This design was run with a modified .lib file in place of the original IHP SG13G2 PDK's. Gate delays, capacitances and power were changed (see the excerpt below), so these are not the results of the original IHP SG13G2. The PDK's .lef, .gds and wire RC files are unchanged.

File: config.mk
export PLATFORM = ihp-sg13g2
export DESIGN_NAME = branch_fb_arbiter
export DESIGN_NICKNAME = d
export VERILOG_FILES = /design/src/rtl/core.sv /design/src/rtl/branch_fb_arbiter_rr_arbiter.sv /design/src/rtl/branch_fb_arbiter.sv
export SDC_FILE = /design/constraint.sdc
export NUM_CORES = 1
export LEC_CHECK = 0
export BUFFER_PORTS_ARGS = -buffer_cell sg13g2_buf_4
export CAP_MARGIN = 30
export CORE_ASPECT_RATIO = 1.2
export CORE_MARGIN = 25
export CORE_UTILIZATION = 57
export DETAILED_ROUTE_END_ITERATION = 7
export GPL_TIMING_DRIVEN = 0
export HOLD_SLACK_MARGIN = 0.1
export LIB_FILES = /design/modified/sg13g2_stdcell_typ_1p20V_25C.lib
export PLACE_DENSITY = 0.81
export SYNTH_ARGS = -nofsm -noshare
export SYNTH_HDL_FRONTEND = slang
export SYNTH_HIERARCHICAL = 1
export SYNTH_SLANG_ARGS = --single-unit
export TNS_END_PERCENT = 50
File: constraint.sdc
create_clock -name clk -period 2.3 [get_ports clk]
set_input_delay 0.46 -clock clk [delete_from_list [all_inputs] [get_ports clk]]
set_output_delay 0.46 -clock clk [all_outputs]
set_load 0.02 [all_outputs]
File: src/rtl/core.sv
// rtl/core.sv - shared core types for branch predictor feedback
package core;
    localparam int PC_W = 32;

    typedef struct packed {
        logic            valid;
        logic [PC_W-1:0] base_pc;
        logic            branch_taken;
    } branch_pred_fb_t;

    typedef struct packed {
        logic [PC_W-1:0] base_pc;
        logic            branch_taken;
    } branch_fb_entry_t;
endpackage

File: src/rtl/branch_fb_arbiter_rr_arbiter.sv
// rtl/branch_fb_arbiter_rr_arbiter.sv - round-robin one-hot grant starting at ptr
module rr_arbiter #(
    parameter int n = 3
) (
    input  logic [n-1:0]         req,
    input  logic [$clog2(n)-1:0] ptr,
    input  logic                 allow,
    output logic [n-1:0]         gnt
);
    logic found;

    // Priority order is ptr, ptr+1, ... wrapping; the first requester in that order wins.
    always_comb begin
        gnt   = '0;
        found = 1'b0;
        for (int k = 0; k < n; k++) begin
            for (int i = 0; i < n; i++) begin
                if (allow && !found && req[i] && (i == (int'(ptr) + k) % n)) begin
                    gnt[i] = 1'b1;
                    found  = 1'b1;
                end
            end
        end
    end
endmodule

File: src/rtl/branch_fb_arbiter.sv
// rtl/branch_fb_arbiter.sv - serialises branch feedback from several paths into one port
// Optional pop/drop statistics counters enabled by BRANCH_FB_STATS_EN.
module branch_fb_arbiter
    import core::*;
#(
    parameter int fb_ports    = 3,
    parameter int queue_depth = 4,
    parameter int pc_width    = 32
) (
    input  logic                               clk,
    input  logic                               rst,
    input  logic                               en,
    input  logic                               flush,
    input  logic [fb_ports-1:0]                fb_valid,
    input  logic [fb_ports-1:0][pc_width-1:0]  fb_base_pc,
    input  logic [fb_ports-1:0]                fb_taken,
    output logic [fb_ports-1:0]                fb_ready,
    output branch_pred_fb_t                    pred_fb
`ifdef BRANCH_FB_STATS_EN
    ,
    output logic [31:0]                        stat_fb_cnt,
    output logic [31:0]                        stat_drop_cnt
`endif
);
    localparam int PW = $clog2(queue_depth);
    localparam int RW = $clog2(fb_ports);

    typedef logic [PW-1:0] ptr_t;
    typedef logic [PW:0]   cnt_t;

    localparam cnt_t FULL = cnt_t'(queue_depth);

    ptr_t             rd_ptr;
    ptr_t             wr_ptr;
    cnt_t             count;
    logic [RW-1:0]    rr_ptr;
    logic [RW-1:0]    rr_next;
    branch_fb_entry_t mem [queue_depth];
    branch_fb_entry_t acc_entry;
    logic             allow;
    logic             accept;
    logic             pop;

    // Full test uses the pre-pop count so ready never depends on the consumer.
    assign allow  = en && !flush && !rst && (count != FULL);
    assign pop    = en && !flush && !rst && (count != '0);
    assign accept = |(fb_ready & fb_valid);

    rr_arbiter #(.n(fb_ports)) u_rr (
        .req   (fb_valid),
        .ptr   (rr_ptr),
        .allow (allow),
        .gnt   (fb_ready)
    );

    always_comb begin
        acc_entry = '0;
        rr_next   = rr_ptr;
        for (int i = 0; i < fb_ports; i++) begin
            if (fb_ready[i]) begin
                acc_entry.base_pc      = fb_base_pc[i];
                acc_entry.branch_taken = fb_taken[i];
                rr_next                = RW'((i + 1) % fb_ports);
            end
        end
    end

    assign pred_fb.valid        = pop;
    assign pred_fb.base_pc      = pop ? mem[rd_ptr].base_pc : '0;
    assign pred_fb.branch_taken = pop ? mem[rd_ptr].branch_taken : 1'b0;

    always_ff @(posedge clk) begin
        if (accept) begin
            mem[wr_ptr] <= acc_entry;
        end
    end

    always_ff @(posedge clk) begin
        if (rst) begin
            count  <= '0;
            rd_ptr <= '0;
            wr_ptr <= '0;
            rr_ptr <= '0;
        end else if (flush) begin
            count  <= '0;
            rd_ptr <= '0;
            wr_ptr <= '0;
        end else begin
            if (accept) begin
                wr_ptr <= wr_ptr + 1'b1;
                rr_ptr <= rr_next;
            end
            if (pop) begin
                rd_ptr <= rd_ptr + 1'b1;
            end
            case ({accept, pop})
                2'b10:   count <= count + 1'b1;
                2'b01:   count <= count - 1'b1;
                default: count <= count;
            endcase
        end
    end

`ifdef BRANCH_FB_STATS_EN
    logic [32:0] drop_sum;

    assign drop_sum = {1'b0, stat_drop_cnt} + 33'(count);

    always_ff @(posedge clk) begin
        if (rst) begin
            stat_fb_cnt   <= '0;
            stat_drop_cnt <= '0;
        end else begin
            if (pop && (stat_fb_cnt != '1)) begin
                stat_fb_cnt <= stat_fb_cnt + 1'b1;
            end
            if (flush) begin
                stat_drop_cnt <= drop_sum[32] ? '1 : drop_sum[31:0];
            end
        end
    end
`endif
endmodule

File: ihp-sg13g2_excerpts/config.mk
# Excerpt of ihp-sg13g2/config.mk
# A value set with ?= is a default, which the design's own settings replace.
export DONT_USE_CELLS += \
sg13g2_lgcp_1 \
sg13g2_sighold \
sg13g2_slgcp_1 \
sg13g2_dfrbp_2
export MIN_ROUTING_LAYER    ?= Metal2
export MAX_ROUTING_LAYER    ?= Metal5
File: ihp-sg13g2_excerpts/tech.lef
# Excerpt of ihp-sg13g2/lef/sg13g2_tech.lef
LAYER Metal2
  TYPE ROUTING ;
  DIRECTION VERTICAL ;
  PITCH 0.48 ;
  WIDTH 0.20 ;
END Metal2
LAYER Metal3
  TYPE ROUTING ;
  DIRECTION HORIZONTAL ;
  PITCH 0.42 ;
  WIDTH 0.20 ;
END Metal3
LAYER Metal4
  TYPE ROUTING ;
  DIRECTION VERTICAL ;
  PITCH 0.48 ;
  WIDTH 0.20 ;
END Metal4
LAYER Metal5
  TYPE ROUTING ;
  DIRECTION HORIZONTAL ;
  PITCH 0.42 ;
  WIDTH 0.20 ;
END Metal5
# Excerpt of ihp-sg13g2/lef/sg13g2_stdcell.lef
SITE CoreSite
  CLASS CORE ;
  SIZE 0.48 BY 3.78 ;
END CoreSite
File: ihp-sg13g2_excerpts/setRC.tcl
# Excerpt of ihp-sg13g2/setRC.tcl
# kohm/um and pF/um, for estimates until the routed wires are extracted.
set_layer_rc -layer Metal2 -resistance 2.53519E-03 -capacitance 1.69121E-04
set_layer_rc -layer Metal3 -resistance 1.54329E-03 -capacitance 1.82832E-04
set_layer_rc -layer Metal4 -resistance 6.31424E-04 -capacitance 1.66454E-04
set_layer_rc -layer Metal5 -resistance 6.84051E-04 -capacitance 8.57431E-05
set_wire_rc -signal -resistance 2.07259E-03 -capacitance 1.73072E-04
set_wire_rc -clock -resistance 2.48603E-03 -capacitance 1.44812E-04
File: ihp-sg13g2_excerpts/modified/cells.lib
/* Modified .lib (not the original IHP SG13G2 values) */
/* An excerpt, not the whole library; the values are the modified ones that the flow read. It holds,
   for a selection of cell families, the type with the most total area after synthesis of the first
   run. Some cells of the worst setup path after layout of the first run are included. Delay tables
   are given for some arcs of that path, cut to the rows and columns near its slews and loads. The
   other tables are samples, cut to their first index points. Everything else is left out. */
/* /design/modified/sg13g2_stdcell_typ_1p20V_25C.lib (modified) */
library (sg13g2_stdcell_typ_1p20V_25C) {
  delay_model : table_lookup;
  capacitive_load_unit (1,pf);
  leakage_power_unit : "1pW";
  time_unit : "1ns";
  voltage_unit : "1V";
  input_threshold_pct_fall : 50;
  input_threshold_pct_rise : 50;
  nom_voltage : 1.2;
  output_threshold_pct_fall : 50;
  output_threshold_pct_rise : 50;
  slew_lower_threshold_pct_fall : 20;
  slew_lower_threshold_pct_rise : 20;
  slew_upper_threshold_pct_fall : 80;
  slew_upper_threshold_pct_rise : 80;
  power_lut_template (POWER_7x7ds1) {
    variable_1 : input_transition_time;
    variable_2 : total_output_net_capacitance;
  }
  lu_table_template (TIMING_DELAY_7x7ds1) {
    variable_1 : input_net_transition;
    variable_2 : total_output_net_capacitance;
  }
  power_lut_template (passive_POWER_7x1ds1) {
    variable_1 : input_transition_time;
  }
  cell (sg13g2_a22oi_1) {
    area : 10.8486;
    cell_leakage_power : 116.647;
    pin (Y) {
      direction : "output";
      function : "!((A1*A2)+(B1*B2))";
      timing () {
        related_pin : "A1";
        timing_sense : negative_unate;
        timing_type : combinational;
        cell_rise (TIMING_DELAY_7x7ds1) {
          index_1 ("0.0186, 0.0966");
          index_2 ("0.001, 0.0234, 0.039");
          values ( \
            "0.0497493, 0.170706, 0.253682", \
            "0.0754658, 0.201348, 0.284666" \
          );
        }
      }
      internal_power () {
        related_pin : "B2";
        rise_power (POWER_7x7ds1) {
          index_1 ("0.0186, 0.0966");
          index_2 ("0.001, 0.0234");
          values ( \
            "0.00332402, 0.0036379", \
            "0.00298387, 0.00334745" \
          );
        }
      }
    }
    pin (A1) {
      direction : "input";
      capacitance : 0.00322775;
    }
    pin (A2) {
      direction : "input";
      capacitance : 0.00321952;
    }
    pin (B1) {
      direction : "input";
      capacitance : 0.00315938;
    }
    pin (B2) {
      direction : "input";
      capacitance : 0.00313601;
    }
  }
  cell (sg13g2_and2_1) {
    area : 9.072;
    cell_leakage_power : 127.977;
    pin (X) {
      direction : "output";
      function : "(A*B)";
      timing () {
        related_pin : "A";
        timing_sense : positive_unate;
        timing_type : combinational;
        cell_rise (TIMING_DELAY_7x7ds1) {
          index_1 ("0.0186, 0.0966");
          index_2 ("0.001, 0.0234, 0.039");
          values ( \
            "0.0563529, 0.11482, 0.151967", \
            "0.0837141, 0.143008, 0.180091" \
          );
        }
      }
    }
    pin (A) {
      direction : "input";
      capacitance : 0.00216118;
    }
    pin (B) {
      direction : "input";
      capacitance : 0.0021557;
    }
  }
  cell (sg13g2_buf_16) {
    area : 45.36;
    cell_leakage_power : 1925.69;
    pin (X) {
      direction : "output";
      function : "A";
    }
    pin (A) {
      direction : "input";
      capacitance : 0.0126169;
    }
  }
  cell (sg13g2_buf_4) {
    area : 14.5152;
    pin (X) {
      direction : "output";
      function : "A";
      timing () {
        related_pin : "A";
        timing_sense : positive_unate;
        timing_type : combinational;
        cell_rise (TIMING_DELAY_7x7ds1) {
          index_1 ("0.0186, 0.0966");
          index_2 ("0.001, 0.0936");
          values ( \
            "0.0758231, 0.156725", \
            "0.120441, 0.202609" \
          );
        }
        cell_fall (TIMING_DELAY_7x7ds1) {
          index_1 ("0.0186, 0.0966, 0.174");
          index_2 ("0.001, 0.0936");
          values ( \
            "0.0668157, 0.135511", \
            "0.106834, 0.176609", \
            "0.133242, 0.205248" \
          );
        }
      }
    }
    pin (A) {
      direction : "input";
      capacitance : 0.00273959;
    }
  }
  cell (sg13g2_buf_8) {
    area : 23.5872;
    pin (X) {
      direction : "output";
      function : "A";
      timing () {
        related_pin : "A";
        timing_sense : positive_unate;
        timing_type : combinational;
        cell_rise (TIMING_DELAY_7x7ds1) {
          index_1 ("0.0186, 0.0966, 0.174");
          index_2 ("0.001, 0.1872, 0.312");
          values ( \
            "0.0597813, 0.137721, 0.184658", \
            "0.100236, 0.179434, 0.226212", \
            "0.126555, 0.207854, 0.254532" \
          );
        }
      }
    }
    pin (A) {
      direction : "input";
      capacitance : 0.00633868;
    }
  }
  cell (sg13g2_dfrbpq_1) {
    area : 48.9888;
    cell_leakage_power : 500.306;
    pin (Q) {
      direction : "output";
      function : "IQ";
      timing () {
        related_pin : "CLK";
        timing_sense : non_unate;
        timing_type : rising_edge;
        cell_rise (TIMING_DELAY_7x7ds1) {
          index_1 ("0.0186, 0.0966, 0.174");
          index_2 ("0.001, 0.0234");
          values ( \
            "0.134428, 0.190538", \
            "0.166739, 0.223344", \
            "0.188815, 0.245315" \
          );
        }
      }
    }
    pin (CLK) {
      direction : "input";
      capacitance : 0.00243732;
      internal_power () {
        rise_power (passive_POWER_7x1ds1) {
          index_1 ("0.0186, 0.0966");
          values ( \
            "0.0102735, 0.00991427" \
          );
        }
      }
    }
    pin (D) {
      direction : "input";
      capacitance : 0.00124927;
    }
    pin (RESET_B) {
      direction : "input";
      capacitance : 0.00447626;
    }
    ff (IQ,IQN) {
      clear : "RESET_B'";
      clocked_on : "CLK";
      next_state : "D";
    }
  }
  cell (sg13g2_inv_1) {
    area : 5.4432;
    cell_leakage_power : 58.593;
    pin (Y) {
      direction : "output";
      function : "!(A)";
      timing () {
        related_pin : "A";
        timing_sense : negative_unate;
        timing_type : combinational;
        cell_rise (TIMING_DELAY_7x7ds1) {
          index_1 ("0.0186, 0.0966, 0.174");
          index_2 ("0.001, 0.0234");
          values ( \
            "0.0193308, 0.0798031", \
            "0.0374434, 0.119736", \
            "0.0464917, 0.151368" \
          );
        }
      }
    }
    pin (A) {
      direction : "input";
      capacitance : 0.00229396;
    }
  }
  cell (sg13g2_mux2_1) {
    area : 18.144;
    cell_leakage_power : 184.754;
    pin (X) {
      direction : "output";
      function : "(!S*A0)+(S*A1)";
      timing () {
        related_pin : "A0";
        timing_sense : positive_unate;
        timing_type : combinational;
        cell_rise (TIMING_DELAY_7x7ds1) {
          index_1 ("0.0186, 0.0966, 0.174");
          index_2 ("0.001, 0.0234");
          values ( \
            "0.0692086, 0.131073", \
            "0.100319, 0.162475", \
            "0.121489, 0.184428" \
          );
        }
      }
      internal_power () {
        related_pin : "S";
        rise_power (POWER_7x7ds1) {
          index_1 ("0.0186, 0.0966");
          index_2 ("0.001, 0.0234, 0.039");
          values ( \
            "0.0107106, 0.0111597, 0.0111921", \
            "0.0106028, 0.0110291, 0.0110981" \
          );
        }
      }
    }
    pin (A0) {
      direction : "input";
      capacitance : 0.00216883;
    }
    pin (A1) {
      direction : "input";
      capacitance : 0.00225;
    }
    pin (S) {
      direction : "input";
      capacitance : 0.00393924;
    }
  }
  cell (sg13g2_nand2_1) {
    area : 7.2576;
    cell_leakage_power : 63.3716;
    pin (Y) {
      direction : "output";
      function : "!(A*B)";
      timing () {
        related_pin : "A";
        timing_sense : negative_unate;
        timing_type : combinational;
        cell_rise (TIMING_DELAY_7x7ds1) {
          index_1 ("0.0186, 0.0966, 0.174");
          index_2 ("0.001, 0.0234");
          values ( \
            "0.0233995, 0.0894661", \
            "0.0450168, 0.133398", \
            "0.0558047, 0.168207" \
          );
        }
      }
    }
    pin (A) {
      direction : "input";
      capacitance : 0.00297251;
    }
    pin (B) {
      direction : "input";
      capacitance : 0.00306746;
    }
  }
  cell (sg13g2_nor3_2) {
    area : 16.3296;
    cell_leakage_power : 304.564;
    pin (Y) {
      direction : "output";
      function : "!(A+B+C)";
      timing () {
        related_pin : "B";
        timing_sense : negative_unate;
        timing_type : combinational;
        cell_rise (TIMING_DELAY_7x7ds1) {
          index_1 ("0.0186, 0.0966");
          index_2 ("0.001, 0.0468, 0.078");
          values ( \
            "0.10481, 0.43642, 0.658765", \
            "0.144575, 0.483551, 0.706774" \
          );
        }
      }
    }
    pin (A) {
      direction : "input";
      capacitance : 0.00437736;
    }
    pin (B) {
      direction : "input";
      capacitance : 0.00437137;
    }
    pin (C) {
      direction : "input";
      capacitance : 0.00423461;
    }
  }
  cell (sg13g2_o21ai_1) {
    area : 9.072;
    cell_leakage_power : 134.238;
    pin (Y) {
      direction : "output";
      function : "!((A1+A2)*B1)";
      timing () {
        related_pin : "A1";
        timing_sense : negative_unate;
        timing_type : combinational;
        cell_rise (TIMING_DELAY_7x7ds1) {
          index_1 ("0.0186, 0.0966");
          index_2 ("0.001, 0.0234, 0.039");
          values ( \
            "0.0895676, 0.29966, 0.443519", \
            "0.127767, 0.343083, 0.48732" \
          );
        }
      }
    }
    pin (A1) {
      direction : "input";
      capacitance : 0.00286582;
    }
    pin (A2) {
      direction : "input";
      capacitance : 0.00283951;
    }
    pin (B1) {
      direction : "input";
      capacitance : 0.00272819;
    }
  }
  cell (sg13g2_or2_1) {
    area : 9.072;
    pin (X) {
      direction : "output";
      function : "(A+B)";
      timing () {
        related_pin : "A";
        timing_sense : positive_unate;
        timing_type : combinational;
        cell_fall (TIMING_DELAY_7x7ds1) {
          index_1 ("0.0186, 0.0966");
          index_2 ("0.001, 0.0234");
          values ( \
            "0.0945829, 0.160524", \
            "0.12453, 0.191309" \
          );
        }
      }
    }
    pin (A) {
      direction : "input";
      capacitance : 0.00204906;
    }
    pin (B) {
      direction : "input";
      capacitance : 0.00190661;
    }
  }
  cell (sg13g2_or4_1) {
    area : 14.5152;
    cell_leakage_power : 137.761;
    pin (X) {
      direction : "output";
      function : "(A+B+C+D)";
    }
    pin (A) {
      direction : "input";
      capacitance : 0.00214792;
    }
    pin (B) {
      direction : "input";
      capacitance : 0.00207263;
    }
    pin (C) {
      direction : "input";
      capacitance : 0.00204544;
    }
    pin (D) {
      direction : "input";
      capacitance : 0.0019773;
    }
  }
  cell (sg13g2_tiehi) {
    area : 7.2576;
    cell_leakage_power : 59.2274;
    pin (L_HI) {
      direction : "output";
      function : "1";
    }
  }
  cell (sg13g2_xnor2_1) {
    area : 14.5152;
    cell_leakage_power : 206.453;
    pin (Y) {
      direction : "output";
      function : "!(A^B)";
      timing () {
        related_pin : "A";
        timing_sense : non_unate;
        timing_type : combinational;
        cell_rise (TIMING_DELAY_7x7ds1) {
          index_1 ("0.0186, 0.0966, 0.174");
          index_2 ("0.001, 0.0234");
          values ( \
            "0.0543961, 0.186415", \
            "0.0819378, 0.218583", \
            "0.0990472, 0.246367" \
          );
        }
      }
    }
    pin (A) {
      direction : "input";
      capacitance : 0.00505961;
    }
    pin (B) {
      direction : "input";
      capacitance : 0.00457948;
    }
  }
}
The following results are with the modified .lib, not the original.
# ---- Word-level counts from Yosys, hierarchy flattened
# Memory sizes are Yosys's and may differ from the RTL's. A register that Yosys moved wholly into a read port is not among the register bits.
# Index checks and enable logic that the tools add are counted.
dict set report totals {
  register_bits 9
  mem_bits_rw 132
  inputBits 106
  word_cells 103
  mem_count 1
}
# name depth word_bits rd rd_ports_with_merged_regs write_ports line
set mem_list {}
lappend mem_list {mem 4 33 1 1 1 branch_fb_arbiter.sv:38} ;# branch_fb_entry_t mem [queue_depth];
dict set report op_classes {
  n_addsub 6
  div_mod_pow 3
  n_eq_ne 9
  mux 29
  bitwise 2
  reduce_logical 49
}
# cell count
set ops {}
lappend ops {{33-bit 2-to-1 mux} 3}
lappend ops {{2-bit by 32-bit equality test with 1-bit output (first input constant)} 3}
lappend ops {{3-bit by 32-bit equality test with 1-bit output (first input constant)} 3}
lappend ops {{32-bit logical NOT} 3}
lappend ops {{32-bit by 3-bit remainder unit with 32-bit output (second input constant)} 2}
lappend ops {{3-bit by 3-bit remainder unit with 32-bit output (second input constant)} 1}
lappend ops {{32-bit 2-to-1 mux} 1}
lappend ops {{1-bit logical AND} 30}
lappend ops {{1-bit 2-to-1 mux} 19}
lappend ops {{1-bit logical NOT} 10}
lappend ops {{2-bit 2-to-1 mux} 5}
lappend ops {{3-bit one-hot mux with 2 select lines} 1}
lappend ops {{3-bit nonzero test} 2}
lappend ops {{2-bit by 1-bit adder with 2-bit output (second input constant)} 2}
lappend ops {{2-bit by 1-bit adder with 3-bit output (second input constant)} 1}
lappend ops {{2-bit by 2-bit adder with 3-bit output (second input constant)} 1}
lappend ops {{3-bit by 1-bit adder with 3-bit output (second input constant)} 1}
lappend ops {{3-bit AND} 1}
lappend ops {{3-bit != test (second input constant)} 1}
lappend ops {{3-bit AND reduction} 1}
lappend ops {{3-bit OR reduction} 1}
lappend ops {{3-bit by 1-bit subtractor with 3-bit output (second input constant)} 1}
lappend ops {{2-bit by 1-bit equality test with 1-bit output (second input constant)} 1}
lappend ops {{2-bit equality test (second input constant)} 1}
lappend ops {{3 further kinds} 3}

# ---- Depth between registers and ports, before layout
# Gate-level depths: netlist of the first run.
dict set report depth {
  ltp_word 51
  depth_mapped 15
  mapped_depth_nobuf 9
}

# ---- Hierarchy
# The synthesis of the first run kept the hierarchy.
# mod instances cells_per_inst area_each_um2
set modules_own_cells {}
lappend modules_own_cells {branch_fb_arbiter 1 547 13340.0}
lappend modules_own_cells {rr_arbiter 1 12 123.4}

# ---- Least setup slack after synthesis of the first run
# OpenSTA, ideal clock, no wires.
dict set report synth_timing {
  kind {in2reg}
  start {input flush}
  end {memory mem[1][31] (netlist name)}
  setup_ps 104
  arrival_ps 2087
  t_required_ps 2196
  slack_ps 109
  path_stages 15
  cell_sequence {or2_1 buf_4 or2_1 a21oi_1 nand3_1 a21oi_1 buf_16 a22oi_1 buf_4 and2_1 buf_8 nor3_2 buf_8 buf_16 mux2_1}
}
# item line
set synth_lines {}
lappend synth_lines {{start, declared} branch_fb_arbiter.sv:13} ;# input logic flush,
lappend synth_lines {{1-bit logical NOT *} branch_fb_arbiter.sv:45} ;# assign allow = en && !flush && !rst && (count != FULL);
lappend synth_lines {{1-bit logical AND * (3 in a row)} branch_fb_arbiter.sv:45}
lappend synth_lines {{named net allow} branch_fb_arbiter.sv:40} ;# logic allow;
lappend synth_lines {{1-bit logical AND (2 in a row)} branch_fb_arbiter_rr_arbiter.sv:18} ;# if (allow && !found && req[i] && (i == (int'(ptr) + k) % n)) begin
lappend synth_lines {{1-bit 2-to-1 mux} branch_fb_arbiter_rr_arbiter.sv:18}
lappend synth_lines {{1-bit logical NOT} branch_fb_arbiter_rr_arbiter.sv:18}
lappend synth_lines {{1-bit logical AND (3 in a row)} branch_fb_arbiter_rr_arbiter.sv:18}
lappend synth_lines {{1-bit 2-to-1 mux} branch_fb_arbiter_rr_arbiter.sv:18}
lappend synth_lines {{[... 25 more ...]} n/a}
lappend synth_lines {{1-bit logical NOT} branch_fb_arbiter_rr_arbiter.sv:18}
lappend synth_lines {{1-bit logical AND (3 in a row)} branch_fb_arbiter_rr_arbiter.sv:18}
lappend synth_lines {{1-bit 2-to-1 mux *} branch_fb_arbiter_rr_arbiter.sv:18}
lappend synth_lines {{named net fb_ready[1]} branch_fb_arbiter.sv:17} ;# output logic [fb_ports-1:0] fb_ready,
lappend synth_lines {{3-bit AND} branch_fb_arbiter.sv:47} ;# assign accept = |(fb_ready & fb_valid);
lappend synth_lines {{3-bit OR reduction} branch_fb_arbiter.sv:47}
lappend synth_lines {{1-bit 2-to-1 mux} branch_fb_arbiter.sv:73} ;# if (accept) begin
lappend synth_lines {{1-bit 2-to-1 mux (implied by the code)} branch_fb_arbiter.sv:74} ;# mem[wr_ptr] <= acc_entry;
lappend synth_lines {{end, declared} branch_fb_arbiter.sv:38}
# Mark *: on every way through the listed nets, which the timed path passes. The rest lies on a longest branch.

# ---- The excerpt's cells in the synthesized netlist of the first run
# cell count total_area_um2
set synth_cells_by_type {}
lappend synth_cells_by_type {dfrbpq_1 143 7005.4}
lappend synth_cells_by_type {mux2_1 133 2413.2}
lappend synth_cells_by_type {a22oi_1 34 368.9}
lappend synth_cells_by_type {o21ai_1 37 335.7}
lappend synth_cells_by_type {buf_16 7 317.5}
lappend synth_cells_by_type {and2_1 34 308.4}
lappend synth_cells_by_type {buf_8 13 306.6}
lappend synth_cells_by_type {nand2_1 37 268.5}
lappend synth_cells_by_type {buf_4 8 116.1}
lappend synth_cells_by_type {nor3_2 3 49.0}
lappend synth_cells_by_type {xnor2_1 3 43.5}
lappend synth_cells_by_type {inv_1 7 38.1}
lappend synth_cells_by_type {or4_1 2 29.0}
lappend synth_cells_by_type {or2_1 2 18.1}
lappend synth_cells_by_type {tiehi 1 7.3}
lappend synth_cells_by_type {{types not in the excerpt (20)} 95 1838.0}
lappend synth_cells_by_type {{all cells} 559 13463.4}

# ---- Cell delays on the worst setup path of the routed design of the first run
# Loads are pin plus wire capacitance. Wire resistance can move a delay away from a plain table lookup.
dict set report layout_launch {
  kind {in2out}
  port_arrival_ns 0.4600
}
# cell pins edge_in_out input_wire_delay_ns input_transition_ns load_cap_pF arc_delay_ns t_out_ns
set layout_path_arcs {}
lappend layout_path_arcs {buf_4 {A -> X} {fall -> fall} 0.0000 0.0001 0.0174 0.0694 0.5294}
lappend layout_path_arcs {or2_1 {A -> X} {fall -> fall} 0.0001 0.0288 0.0056 0.1119 0.6414}
lappend layout_path_arcs {buf_4 {A -> X} {fall -> fall} 0.0001 0.0349 0.0171 0.0872 0.7287}
lappend layout_path_arcs {buf_4 {A -> X} {fall -> fall} 0.0000 0.0298 0.0357 0.0981 0.8268}
lappend layout_path_arcs {nor3_2 {B -> Y} {fall -> rise} 0.0004 0.0437 0.0111 0.1913 1.0185}
lappend layout_path_arcs {buf_8 {A -> X} {rise -> rise} 0.0001 0.1738 0.0243 0.1365 1.1552}
lappend layout_path_arcs {buf_4 {A -> X} {rise -> rise} 0.0002 0.0347 0.0562 0.1329 1.2883}
lappend layout_path_arcs {buf_4 {A -> X} {rise -> rise} 0.0013 0.0758 0.0280 0.1321 1.4216}
lappend layout_path_arcs {buf_4 {A -> X} {rise -> rise} 0.0005 0.0482 0.0416 0.1282 1.5503}
lappend layout_path_arcs {and2_1 {A -> X} {rise -> rise} 0.0003 0.0608 0.0103 0.0956 1.6462}
lappend layout_path_arcs {buf_4 {A -> X} {rise -> rise} 0.0002 0.0459 0.0243 0.1118 1.7582}
dict set report layout_path_end {
  arrival_ns 1.7586
  t_required_ns 1.8400
  slack_ns 0.0814
}

The following results are with the modified .lib, not the original.
==> tab_implementation.tex, run 1 <==
\begin{tabular}{lr}
\hline
Metric & Value \\
\hline
\multicolumn{2}{l}{\textbf{Run status}} \\
\quad Result of the run & finished with violations \\
\quad Violated checks & max-fanout violations \\
\multicolumn{2}{l}{\textbf{Synth}} \\
\quad Distinct cell type count after synthesis & 35 \\
\quad Synth Instances & 559 \\
\quad Post-synthesis average cell area & 24.09 um\^{}2 \\
\quad Most frequently used flop master after synthesis & sg13g2\_dfrbpq\_1 \\
\quad Mapped cell area & 0.01346 mm\^{}2 \\
\quad Biggest area contributors in the synthesized netlist & sg13g2\_dfrbpq\_1 (52\%), sg13g2\_mux2\_1 (18\%), sg13g2\_mux4\_1 (9.3\%) \\
\quad Flops \& latches, synth & 143 \\
\quad Most frequent cells after synthesis & sg13g2\_dfrbpq\_1 (143), sg13g2\_mux2\_1 (133), sg13g2\_nand2\_1 (37), sg13g2\_o21ai\_1 (37) \\
\quad Most frequent cell after synthesis & sg13g2\_dfrbpq\_1 \\
\quad Top cell type's share of synthesized area & 52.03\% \\
\quad Synthesis warning total & 4 \\
\quad Post-synthesis sequential area ratio & 52.03\% \\
\quad Most area-hungry cell type in the Yosys netlist & sg13g2\_dfrbpq\_1 \\
\multicolumn{2}{l}{\textbf{Power and ir drop}} \\
\quad Power Density & 392.7 mW/mm\^{}2 \\
\quad Maximum ir drop on the vdd rail & 6.413 mV \\
\quad Leakage power total & 509.9 nW \\
\quad Tot Pwr & 7.403 mW \\
\multicolumn{2}{l}{\textbf{Route}} \\
\quad Via-per-instance ratio & 5.898 \\
\quad Number of iterations in the first detailed-routing pass & 4 \\
\quad Count of nets left with antenna violations after detail routing & 0 \\
\quad Per-cell routed wire length & 32.65 um \\
\quad Vias after detailed routing & 5692 \\
\quad Number of design rule violations left after detail routing & 0 \\
\quad DRC marker count from the first detailed-route iteration & 384 \\
\quad Routed WL & 31510 um \\
\multicolumn{2}{l}{\textbf{Place}} \\
\quad Number of placed instances, taps included & 880 \\
\quad Placed Instance Area & 0.01682 mm\^{}2 \\
\quad Buffers on Ports & 141 \\
\quad Routability-driven placement congestion ratio & 0.5673 \\
\quad Detailed placement HPWL & 23410 um \\
\multicolumn{2}{l}{\textbf{CTS}} \\
\quad CTS H-Tree Depth & 5 \\
\quad Cell at the root of the clock tree & sg13g2\_buf\_8 \\
\quad Clock buffer depth & 3 \\
\quad Clock tree from TritonCTS & done \\
\quad Number of buffers inserted during clock tree synthesis & 49 \\
\quad Clock-pin slew on the worst setup and hold paths & 30 ps \\
\quad Clock sink count & 143 \\
\quad Source-to-sink clock delay at the later pin of the worst-skew pair & 360 ps \\
\multicolumn{2}{l}{\textbf{Layout}} \\
\quad Share of final-layout standard cells stronger than drive strength 1 & 29.22\% \\
\quad Inserted Diodes & 0 \\
\quad Number of nets in the finished design & 1058 \\
\quad Final core utilization & 81.15\% \\
\quad Non-filler instance count after layout & 965 \\
\quad Final design instance area without fill & 0.01885 mm\^{}2 \\
\quad Syn-to-layout area delta & 40.02\% \\
\multicolumn{2}{l}{\textbf{Global route}} \\
\quad Remaining global-route overflow & 0 \\
\quad Global-route usage over all layers & 9.833\% \\
\quad First-pass GRT wire length & 45710 um \\
\quad Number of global-route vias before repair & 5954 \\
\quad Maximum number of pins on one net before global-route repair & 17 \\
\quad Number of antenna violations at the first check in global routing & 0 \\
\multicolumn{2}{l}{\textbf{Floorplan}} \\
\quad Well-Tap Cells & 0 \\
\quad Core area & 0.02323 mm\^{}2 \\
\quad Chip Width & 190.3 um \\
\quad Die Y & 218.4 um \\
\quad Die area & 0.04156 mm\^{}2 \\
\quad Initial cell density of the core & 57.96\% \\
\quad Row cnt & 44 \\
\quad Boundary pin count & 143 \\
\multicolumn{2}{l}{\textbf{Worst setup path}} \\
\quad Delay contributed by the slowest stage of the critical path & 190 ps \\
\quad Path type of the worst setup path & primary input to output port \\
\quad Arr. time, crit path & 1760 ps \\
\quad Required time of the worst setup path & 1840 ps \\
\quad Crit path capture type & output port \\
\quad CP Max Fanout & 8 \\
\quad List of cells traversed by the critical path & buf\_4, or2\_1, buf\_4, buf\_4, nor3\_2, buf\_8, buf\_4, buf\_4, buf\_4, and2\_1, buf\_4 \\
\quad Slowest cell on crit path & sg13g2\_nor3\_2 \\
\quad Startpoint Class & primary input \\
\quad Cell seen most often among critical-path stages & sg13g2\_buf\_4 \\
\multicolumn{2}{l}{\textbf{STA}} \\
\quad Clk\_skew & 9.836 ps \\
\quad Setup violation total in the final timing report & 0 \\
\quad Relative max-transition margin & 82.96\% \\
\quad Top achievable clock speed & 450.7 MHz \\
\quad Clock period minus worst slack & 2219 ps \\
\quad Period utilization & 96.46\% \\
\quad Number of max-fanout violations in the final report & 1 \\
\quad Final Max Tran Viols & 0 \\
\quad Slew of the pin with the lowest slew margin & 427.3 ps \\
\quad Number of endpoints with negative hold slack in the final report & 0 \\
\multicolumn{2}{l}{\textbf{Job}} \\
\quad Max-cap violations & 0 \\
\multicolumn{2}{l}{\textbf{Worst hold path}} \\
\quad Worst Hold Class & primary input to flip-flop \\
\hline
\end{tabular}
## path summary, 6_finish.rpt
path / to / slack, ps / cells after the start / from
max: pred_fb[7] / 80 / 11 / flush
min: rr_ptr[0] / 250 / 2 / rst
max reg2reg: mem[2][19] / 250 / 14 / count[2]
min reg2reg: mem[3][8] / 270 / 1 / mem[3][8]
## worst max-delay path: cells and delay by family
kind | cells | cell delay, ps
AND/OR/NAND/NOR | 3 | 400
buffers and inverters | 8 | 900
## placed cells by master, fill, tap and decap left out, drive strengths merged
| cell type | count |
|---|---|
| buf | 316 |
| dfrbpq | 143 |
| tiehi | 143 |
| mux2 | 133 |
| nand2 | 38 |
| o21ai | 37 |
| and2 | 34 |
| a22oi | 34 |
| mux4 | 33 |
| a21oi | 12 |
| inv | 7 |
| nor2 | 4 |
| nand3b | 4 |
| nor3 | 4 |
| nand3 | 3 |
| xnor2 | 3 |
| nand2b | 3 |
| or2 | 2 |
| nand4 | 2 |
| or4 | 2 |
| a21o | 2 |
| nor2b | 2 |
| and4 | 1 |
| and3 | 1 |
| nor4 | 1 |
| a221oi | 1 |
## layout make-up
class	count	area, um^2
flip-flops and latches	143	7005
repair buffers	201	2671
inverters	7	38.10
fillers	773	4378
multi-input cells	356	5499
plain buffers	51	880.0
tie cells	143	1038
clock buffers	64	1722
## registers in the layout, indices dropped and copies added, names as in the netlist, named ones only
| name | flops |
|---|---|
| rr_ptr | 2 |
| wr_ptr | 2 |
| rd_ptr | 2 |
| mem | 132 |
| count | 3 |
## cell families (layout without fill, tap and decap cells)
family,count (synthesis),count (layout),share of synthesized area [%]
buf+inv,59,323,7.156
flops,143,143,52.03
xor+xnor,3,3,0.3234
mux,166,166,27.26
simple gates,101,101,6.792
other cells,1,143,0.05391
compound gates,86,86,6.378
## metal layers
layer	GRT usage [%]	routed length, um	up-vias
Metal1	-	-	2857
Metal2	25.96	17900	2689
Metal3	14.51	12750	146
Metal4	0.1171	853	0
Metal5	0	0	-
## per-stage QoR
step	TNS [ps]	hold WS, ps	worst slack [ps]
final	0	246.1	81.40
after global routing	-97.39	228.5	-21.25
after floorplan	0	253.4	108.8
after CTS	0	236.1	5.092
after detailed placement	-103490	262.6	-931.6
after global placement	-15.81	261.3	-5.883
## repair_timing
| item | CTS | global route |
|---|---|---|
| setup endpoints to repair | 160 | 150 |
| endpoints found under the hold margin | 0 | 0 |
| hold buffers | 0 | 0 |
| resized for setup | 28 | 14 |
| setup buffers | 5 | 17 |
| pin swaps | 4 | 18 |
## power breakdown
part | total, mW | switching (mW) | internal (mW)
registers | 3.21 | 0.0160 | 3.19
clock network | 3.86 | 0.800 | 3.06
logic | 0.328 | 0.102 | 0.226
Note: power is estimated with default switching activity, not from simulation.
==> run 2, diff against run 1 <==
--- a/config.mk
+++ b/config.mk
@@ -5,16 +5,15 @@
 export SDC_FILE = /design/constraint.sdc
 export NUM_CORES = 1
 export LEC_CHECK = 0
-export BUFFER_PORTS_ARGS = -buffer_cell sg13g2_buf_4
 export CAP_MARGIN = 30
-export CORE_ASPECT_RATIO = 1.2
 export CORE_MARGIN = 25
-export CORE_UTILIZATION = 57
+export CORE_UTILIZATION = 60
 export DETAILED_ROUTE_END_ITERATION = 7
+export DONT_BUFFER_PORTS = 1
 export GPL_TIMING_DRIVEN = 0
 export HOLD_SLACK_MARGIN = 0.1
 export LIB_FILES = /design/modified/sg13g2_stdcell_typ_1p20V_25C.lib
-export PLACE_DENSITY = 0.81
+export PLACE_DENSITY = 0.77
 export SYNTH_ARGS = -nofsm -noshare
 export SYNTH_HDL_FRONTEND = slang
 export SYNTH_HIERARCHICAL = 1
The following results are with the modified .lib, not the original.
==> tab_implementation.tex, run 2 (synthesized netlist as in run 1, its figures left out) <==
\begin{tabular}{lr}
\hline
Metric & Value \\
\hline
\multicolumn{2}{l}{\textbf{Worst setup path}} \\
\quad Delay contributed by the slowest stage of the critical path & 180 ps (about the same) \\
\quad R2r endpoint & mem[1][1] \\
\quad Required time of the worst setup path & 2550 ps (+710 ps) \\
\quad R2R Setup Slk & 170 ps (-80 ps) \\
\quad Length in cells of the worst reg-to-reg path & 17 (+3) \\
\quad Crit path capture type & flip-flop \\
\quad Beginning of the worst register-to-register path & count[0] \\
\quad Worst path top cell family by delay & buffers and inverters \\
\quad CP Max Fanout & 8 (unchanged) \\
\quad Path type of the worst setup path & primary input to flip-flop \\
\quad CP Buf/Inv Count & 10 (+2) \\
\quad Startpoint Class & primary input \\
\quad Arr. time, crit path & 2460 ps (+700 ps) \\
\quad Cell seen most often among critical-path stages & sg13g2\_buf\_8 \\
\quad List of cells traversed by the critical path & or2\_1, buf\_4, buf\_8, or2\_1, a21oi\_2, nand3\_1, a21oi\_2, buf\_16, buf\_8, a22oi\_1, buf\_4, buf\_8, and2\_1, buf\_8, nor3\_2, buf\_8, buf\_16, buf\_8, mux2\_1 \\
\quad Slowest cell on crit path & sg13g2\_a21oi\_2 \\
\multicolumn{2}{l}{\textbf{Floorplan}} \\
\quad Die area & 0.03992 mm\^{}2 (-3.9\%) \\
\quad Row cnt & 39 (-11\%) \\
\quad Well-Tap Cells & 0 (unchanged) \\
\quad Boundary pin count & 143 (unchanged) \\
\quad Chip Width & 199.8 um (+5.0\%) \\
\quad Initial cell density of the core & 61.18\% (+3.2 points) \\
\quad Core area & 0.02201 mm\^{}2 (-5.3\%) \\
\quad Die Y & 199.8 um (-8.5\%) \\
\multicolumn{2}{l}{\textbf{Place}} \\
\quad Buffers on Ports & 0 (-100\%) \\
\quad Minimum setup slack after placement & -1009 ps (-77.34 ps) \\
\quad Detailed placement HPWL & 21870 um (-6.6\%) \\
\quad Routability-driven placement congestion ratio & 0.5624 (-0.86\%) \\
\multicolumn{2}{l}{\textbf{Worst hold path}} \\
\quad Worst Hold Depth & 1 (-1) \\
\quad Startpoint of the most critical hold path & rst \\
\quad Hold endpoint & rr\_ptr[0] \\
\quad Worst Hold Class & primary input to flip-flop \\
\multicolumn{2}{l}{\textbf{Global route}} \\
\quad Number of antenna violations at the first check in global routing & 0 (unchanged) \\
\quad Maximum number of pins on one net before global-route repair & 17 (unchanged) \\
\quad First-pass GRT wire length & 41680 um (-8.8\%) \\
\quad Number of global-route vias before repair & 5384 (-9.6\%) \\
\quad Remaining global-route overflow & 0 (unchanged) \\
\quad Global-route usage over all layers & 9.556\% (-0.28 points) \\
\multicolumn{2}{l}{\textbf{Layout}} \\
\quad Share of final-layout standard cells stronger than drive strength 1 & 19.66\% (-9.6 points) \\
\quad Biggest registers after layout & mem (132), count (3) \\
\quad Max reg flops & 132 (unchanged) \\
\quad Inserted Diodes & 0 (unchanged) \\
\quad Most flop-heavy register & mem \\
\quad Top library cells by usage in the layout, fill and taps aside & sg13g2\_dfrbpq\_1 (143), sg13g2\_tiehi (143), sg13g2\_mux2\_1 (133), sg13g2\_buf\_8 (55), sg13g2\_buf\_2 (43) \\
\quad Number of nets in the finished design & 927 (-12\%) \\
\quad Syn-to-layout area delta & 26.41\% \\
\multicolumn{2}{l}{\textbf{STA}} \\
\quad WHS & 151.4 ps (-94.61 ps) \\
\quad Period utilization & 96.05\% (-0.42 points) \\
\quad Final Max Tran Viols & 0 (unchanged) \\
\quad Clk\_skew & 8.192 ps (-1.644 ps) \\
\quad Relative max-transition margin & 82.12\% (-0.84 points) \\
\quad Slew of the pin with the lowest slew margin & 448.4 ps (+21.09 ps) \\
\quad Setup repair after global routing missed its margin & yes \\
\quad Top achievable clock speed & 452.7 MHz (+0.43\%) \\
\quad Number of endpoints with negative hold slack in the final report & 0 (unchanged) \\
\quad Minimum setup slack in the final design & 90.96 ps (+9.558 ps) \\
\quad Clock period minus worst slack & 2209 ps (-9.558 ps) \\
\quad Setup violation total in the final timing report & 0 (unchanged) \\
\quad Setup Total Neg Slack & 0 ps (unchanged) \\
\quad Number of max-fanout violations in the final report & 1 (unchanged) \\
\multicolumn{2}{l}{\textbf{Route}} \\
\quad Number of iterations in the first detailed-routing pass & 4 (unchanged) \\
\quad DRC marker count from the first detailed-route iteration & 313 (-18\%) \\
\quad Length of routed wiring on Metal2 & 15730 um (-12\%) \\
\quad Metal3 routed WL & 12350 um (-3.2\%) \\
\quad Per-cell routed wire length & 34.60 um (+6.0\%) \\
\quad Vias after detailed routing & 5102 (-10\%) \\
\quad Routed WL & 28860 um (-8.4\%) \\
\quad Number of design rule violations left after detail routing & 0 (unchanged) \\
\quad Via-per-instance ratio & 6.118 (+3.7\%) \\
\quad Count of nets left with antenna violations after detail routing & 0 (unchanged) \\
\quad Routed wire length on Metal4 & 784 um (-8.1\%) \\
\multicolumn{2}{l}{\textbf{Power and ir drop}} \\
\quad Tot Pwr & 7.269 mW (-1.8\%) \\
\quad Maximum ir drop on the vdd rail & 4.940 mV (-23\%) \\
\quad Combinational cell fraction of total power & 2.9\% (-1.5 points) \\
\quad Leakage power total & 489.1 nW (-4.1\%) \\
\quad Internal Power & 6.384 mW (-1.6\%) \\
\quad Switching Fraction & 12.17\% (-0.23 points) \\
\quad Clock network fraction of design power & 53.0\% (+0.8 points) \\
\quad Net Sw Power & 0.8844 mW (-3.6\%) \\
\quad Sequential power share & 44.1\% (+0.7 points) \\
\quad Power Density & 427.1 mW/mm\^{}2 (+8.8\%) \\
\multicolumn{2}{l}{\textbf{CTS}} \\
\quad Cell at the root of the clock tree & sg13g2\_buf\_8 \\
\quad Clock-pin slew on the worst setup and hold paths & 30 ps (about the same) \\
\quad Source-to-sink clock delay at the later pin of the worst-skew pair & 360 ps (about the same) \\
\quad Clock tree from TritonCTS & done \\
\quad Number of hold-repair buffers added at the cts stage & 0 (unchanged) \\
\quad Clock sink count & 143 (unchanged) \\
\quad Number of buffers inserted during clock tree synthesis & 49 (unchanged) \\
\quad CTS H-Tree Depth & 5 (unchanged) \\
\quad Clock buffer depth & 3 (unchanged) \\
\multicolumn{2}{l}{\textbf{Job}} \\
\quad Max-cap violations & 0 (unchanged) \\
\multicolumn{2}{l}{\textbf{Run status}} \\
\quad Result of the run & finished with violations \\
\quad Violated checks & max-fanout violations \\
\hline
\end{tabular}
==> run 2: cell types whose count changed in the layout (fill, tap and decap cells not counted), moves of 3 or more <==
cell,delta
sg13g2_and2_1,-6
sg13g2_buf_1,-6
sg13g2_buf_8,+3
sg13g2_buf_4,-145
sg13g2_and2_2,+6
sg13g2_buf_2,+15
==> run 2: layer usage <==
metal | track usage [%] | part of all wire [%]
Metal5 | 0 | 0
Metal4 | 0.06720 | 2.7
Metal3 | 14.67 | 43
Metal2 | 24.57 | 54
==> run 2: repair_timing <==
action / CTS / global route
gates resized for setup: 30 / 28
pin swaps: 8 / 26
endpoints found under the setup margin: 155 / 145
setup buffers: 10 / 21
==> run 2: power groups by stage <==
stage | sequential, mW | clock, mW | combinational [mW]
CTS | 3.21 | 3.87 | 0.188
finish | 3.21 | 3.85 | 0.208
global route | 3.21 | 3.99 | 0.225
detailed placement | 3.23 | 0 | 0.177
floorplan | 3.23 | 0 | 0.151
global placement | 3.23 | 0 | 0.168
==> run 2: worst register-to-register path, delay by kind of cell (launching register included) <==
kind	cells	stage delay [ps]
mux	1	140
compound gates	3	360
flops	1	140
simple gates	4	460
buf+inv	9	930
==> run 2: how the worst max path moves through the flow <==
stage	from	endpoint	slack [ps]	cells after the start
floorplan	flush	mem[1][31]	110	15
global placement	flush	mem[2][21]	-140	12
detailed placement	flush	mem[1][8]	-1010	19
CTS	flush	mem[0][16]	8	15
global route	count[1]	pred_fb[15]	-2	8
finish	flush	mem[1][1]	90	19
==> run 2: metrics by stage <==
stage / utilization, % / std cells / area [um^2]
2_1_floorplan: - / 701 / 14500
3_3_place_gp: 65.87 / 701 / 14500
3_5_place_dp: 67.09 / 738 / 14760
4_1_cts: 75.94 / 812 / 16710
5_1_grt: 77.34 / 834 / 17020
6_report: 77.34 / 834 / 17020
==> run 2: cell type report <==
| class | instances | area (um^2) |
|---|---|---|
| sequential | 143 | 7005 |
| clock buffer | 64 | 1722 |
| buffer | 52 | 936.2 |
| fill | 822 | 4986 |
| tie | 143 | 1038 |
| inverter | 7 | 38.10 |
| multi-input combinational | 356 | 5518 |
| timing repair buffer | 69 | 763.9 |
==> run 3, diff against run 2 <==
--- a/config.mk
+++ b/config.mk
@@ -14,6 +14,7 @@
 export HOLD_SLACK_MARGIN = 0.1
 export LIB_FILES = /design/modified/sg13g2_stdcell_typ_1p20V_25C.lib
 export PLACE_DENSITY = 0.77
+export SETUP_SLACK_MARGIN = 0.1
 export SYNTH_ARGS = -nofsm -noshare
 export SYNTH_HDL_FRONTEND = slang
 export SYNTH_HIERARCHICAL = 1
The following results are with the modified .lib, not the original.
==> tab_implementation.tex, run 3 (synthesized netlist as in run 1, its figures left out) <==
\begin{tabular}{lr}
\hline
Metric & Value \\
\hline
\multicolumn{2}{l}{\textbf{STA}} \\
\quad Slew of the pin with the lowest slew margin & 423.5 ps (-24.88 ps) \\
\quad Top achievable clock speed & 459.8 MHz (+1.6\%) \\
\quad Minimum setup slack in the final design & 124.9 ps (+33.96 ps) \\
\quad Clk\_skew & 8.006 ps (-0.1853 ps) \\
\quad Final Max Tran Viols & 0 (unchanged) \\
\quad Relative max-transition margin & 83.11\% (+0.99 points) \\
\quad Setup Total Neg Slack & 0 ps (unchanged) \\
\quad Number of max-fanout violations in the final report & 1 (unchanged) \\
\quad Setup violation total in the final timing report & 0 (unchanged) \\
\quad Period utilization & 94.57\% (-1.5 points) \\
\quad WHS & 148.3 ps (-3.100 ps) \\
\quad Number of endpoints with negative hold slack in the final report & 0 (unchanged) \\
\quad Clock period minus worst slack & 2175 ps (-33.95 ps) \\
\quad Setup repair after global routing missed its margin & yes \\
\multicolumn{2}{l}{\textbf{Route}} \\
\quad DRC marker count from the first detailed-route iteration & 300 (-4.2\%) \\
\quad Length of routed wiring on Metal2 & 16720 um (+6.3\%) \\
\quad Via-per-instance ratio & 6.155 (+0.62\%) \\
\quad Count of nets left with antenna violations after detail routing & 0 (unchanged) \\
\quad Routed wire length on Metal4 & 1012 um (+29\%) \\
\quad Vias after detailed routing & 5232 (+2.5\%) \\
\quad Per-cell routed wire length & 35.68 um (+3.1\%) \\
\quad Metal3 routed WL & 12600 um (+2.0\%) \\
\quad Routed WL & 30330 um (+5.1\%) \\
\quad Number of iterations in the first detailed-routing pass & 4 (unchanged) \\
\quad Number of design rule violations left after detail routing & 0 (unchanged) \\
\multicolumn{2}{l}{\textbf{Worst setup path}} \\
\quad Required time of the worst setup path & 2550 ps (about the same) \\
\quad Beginning of the worst register-to-register path & count[0] \\
\quad Capturing instance or port of the critical path & mem[1][1] \\
\quad Critical path launch point & flush \\
\quad Startpoint Class & primary input \\
\quad R2R Setup Slk & 220 ps (+50 ps) \\
\quad Path type of the worst setup path & primary input to flip-flop \\
\quad Crit path capture type & flip-flop \\
\quad R2r endpoint & mem[1][1] \\
\quad Length in cells of the worst reg-to-reg path & 17 (unchanged) \\
\quad CP Max Fanout & 8 (unchanged) \\
\quad Arr. time, crit path & 2420 ps (-40 ps) \\
\multicolumn{2}{l}{\textbf{Layout}} \\
\quad Syn-to-layout area delta & 29.47\% \\
\quad Biggest registers after layout & mem (132), count (3) \\
\quad Number of nets in the finished design & 943 (+1.7\%) \\
\quad Inserted Diodes & 0 (unchanged) \\
\quad Final core utilization & 79.22\% (+1.9 points) \\
\quad Top library cells by usage in the layout, fill and taps aside & sg13g2\_dfrbpq\_1 (143), sg13g2\_tiehi (143), sg13g2\_mux2\_1 (133), sg13g2\_buf\_8 (55), sg13g2\_buf\_1 (47) \\
\quad Total of fill cells in the finished design & 779 (-5.2\%) \\
\quad Share of final-layout standard cells stronger than drive strength 1 & 20.24\% (+0.57 points) \\
\quad Max reg flops & 132 (unchanged) \\
\quad Most flop-heavy register & mem \\
\multicolumn{2}{l}{\textbf{Power and ir drop}} \\
\quad Maximum ir drop on the vdd rail & 4.881 mV (-1.2\%) \\
\quad Tot Pwr & 7.298 mW (+0.40\%) \\
\quad Leakage power total & 480.4 nW (-1.8\%) \\
\quad Power Density & 418.6 mW/mm\^{}2 (-2.0\%) \\
\multicolumn{2}{l}{\textbf{Global route}} \\
\quad Number of global-route vias before repair & 5507 (+2.3\%) \\
\quad First-pass GRT wire length & 42590 um (+2.2\%) \\
\quad Maximum number of pins on one net before global-route repair & 17 (unchanged) \\
\quad Global-route usage over all layers & 9.746\% (+0.19 points) \\
\quad Number of antenna violations at the first check in global routing & 0 (unchanged) \\
\quad Remaining global-route overflow & 0 (unchanged) \\
\multicolumn{2}{l}{\textbf{CTS}} \\
\quad Cell at the root of the clock tree & sg13g2\_buf\_8 \\
\quad Clock buffer depth & 3 (unchanged) \\
\quad Clock-pin slew on the worst setup and hold paths & 30 ps (about the same) \\
\quad Source-to-sink clock delay at the later pin of the worst-skew pair & 360 ps (about the same) \\
\quad Clock tree from TritonCTS & done \\
\quad Number of hold-repair buffers added at the cts stage & 0 (unchanged) \\
\quad Number of buffers inserted during clock tree synthesis & 49 (unchanged) \\
\quad CTS H-Tree Depth & 5 (unchanged) \\
\quad Clock sink count & 143 (unchanged) \\
\multicolumn{2}{l}{\textbf{Run status}} \\
\quad Violated checks & max-fanout violations \\
\quad Result of the run & finished with violations \\
\multicolumn{2}{l}{\textbf{Place}} \\
\quad Detailed placement HPWL & 21870 um (unchanged) \\
\quad Routability-driven placement congestion ratio & 0.5624 (unchanged) \\
\quad Buffers on Ports & 0 (unchanged) \\
\quad Minimum setup slack after placement & -1009 ps (unchanged) \\
\multicolumn{2}{l}{\textbf{Floorplan}} \\
\quad Chip Width & 199.8 um (unchanged) \\
\quad Die area & 0.03992 mm\^{}2 (unchanged) \\
\quad Core area & 0.02201 mm\^{}2 (unchanged) \\
\quad Row cnt & 39 (unchanged) \\
\quad Boundary pin count & 143 (unchanged) \\
\quad Initial cell density of the core & 61.18\% (unchanged) \\
\quad Well-Tap Cells & 0 (unchanged) \\
\quad Die Y & 199.8 um (unchanged) \\
\multicolumn{2}{l}{\textbf{Worst hold path}} \\
\quad Worst Hold Class & primary input to flip-flop \\
\multicolumn{2}{l}{\textbf{Job}} \\
\quad Max-cap violations & 0 (unchanged) \\
\hline
\end{tabular}
-- run 3: cell count changes in the layout (fill, tap and decap cells not counted), sizes merged --
cell / change
buf: +16
-- run 3: how the worst min path moves through the flow --
stage               startpoint          to  slack, ps  cells after the start
CTS                        rst   rr_ptr[1]        140                      1
detailed placement  mem[0][10]  mem[0][10]        260                      1
global route               rst   rr_ptr[0]        130                      1
floorplan            mem[1][0]   mem[1][0]        250                      1
global placement    mem[2][17]  mem[2][17]        260                      1
finish                     rst   rr_ptr[0]        150                      1
-- run 3: cell type report --
class | instances | area (um^2) | share of cell area, %
Sequential cell | 143 | 7005 | 40.19
Timing Repair Buffer | 85 | 1149 | 6.588
Clock buffer | 64 | 1722 | 9.877
Buffer | 52 | 965.3 | 5.537
Tie cell | 143 | 1038 | 5.953
Inverter | 7 | 38.10 | 0.2186
Multi-Input combinational cell | 356 | 5516 | 31.64
-- run 3: layer usage --
metal,GRT usage (%),vias up,share of wire (%)
Metal1,-,2635,-
Metal2,25.17,2460,55
Metal3,14.89,137,42
Metal4,0.05600,0,3.3
Metal5,0,-,0
-- run 3: metrics by stage --
stage | cell area (um^2) | std cells
3_3_place_gp | 14500 | 701
4_1_cts | 17060 | 830
6_report | 17430 | 850
5_1_grt | 17430 | 850
2_1_floorplan | 14500 | 701
3_5_place_dp | 14760 | 738
-- run 3: worst max-delay path, cell delays in order --
cell	delay [ps]
sg13g2_or2_1	120
sg13g2_buf_8	90
sg13g2_buf_16	70
sg13g2_or2_1	110
sg13g2_a21oi_2	90
sg13g2_nand3_1	130
sg13g2_a21oi_2	180
sg13g2_buf_16	130
sg13g2_buf_16	70
sg13g2_a22oi_1	60
sg13g2_buf_4	120
sg13g2_buf_8	80
sg13g2_and2_1	70
sg13g2_buf_8	80
sg13g2_nor3_2	130
sg13g2_buf_8	140
sg13g2_buf_16	80
sg13g2_buf_16	80
sg13g2_mux2_1	140
-- run 3: where the power goes --
group          switching (mW)  total [mW]  internal (mW)
sequential             0.0144        3.21           3.19
combinational          0.0872       0.227          0.139
clock                   0.798        3.86           3.06
-- run 3: timing repair --
item,4_1_cts,5_1_grt
pin swaps,22,22
hold endpoints to repair,0,0
endpoints found under the setup margin,159,146
gates resized for setup,49,40
setup buffers,28,19
cloned,0,0
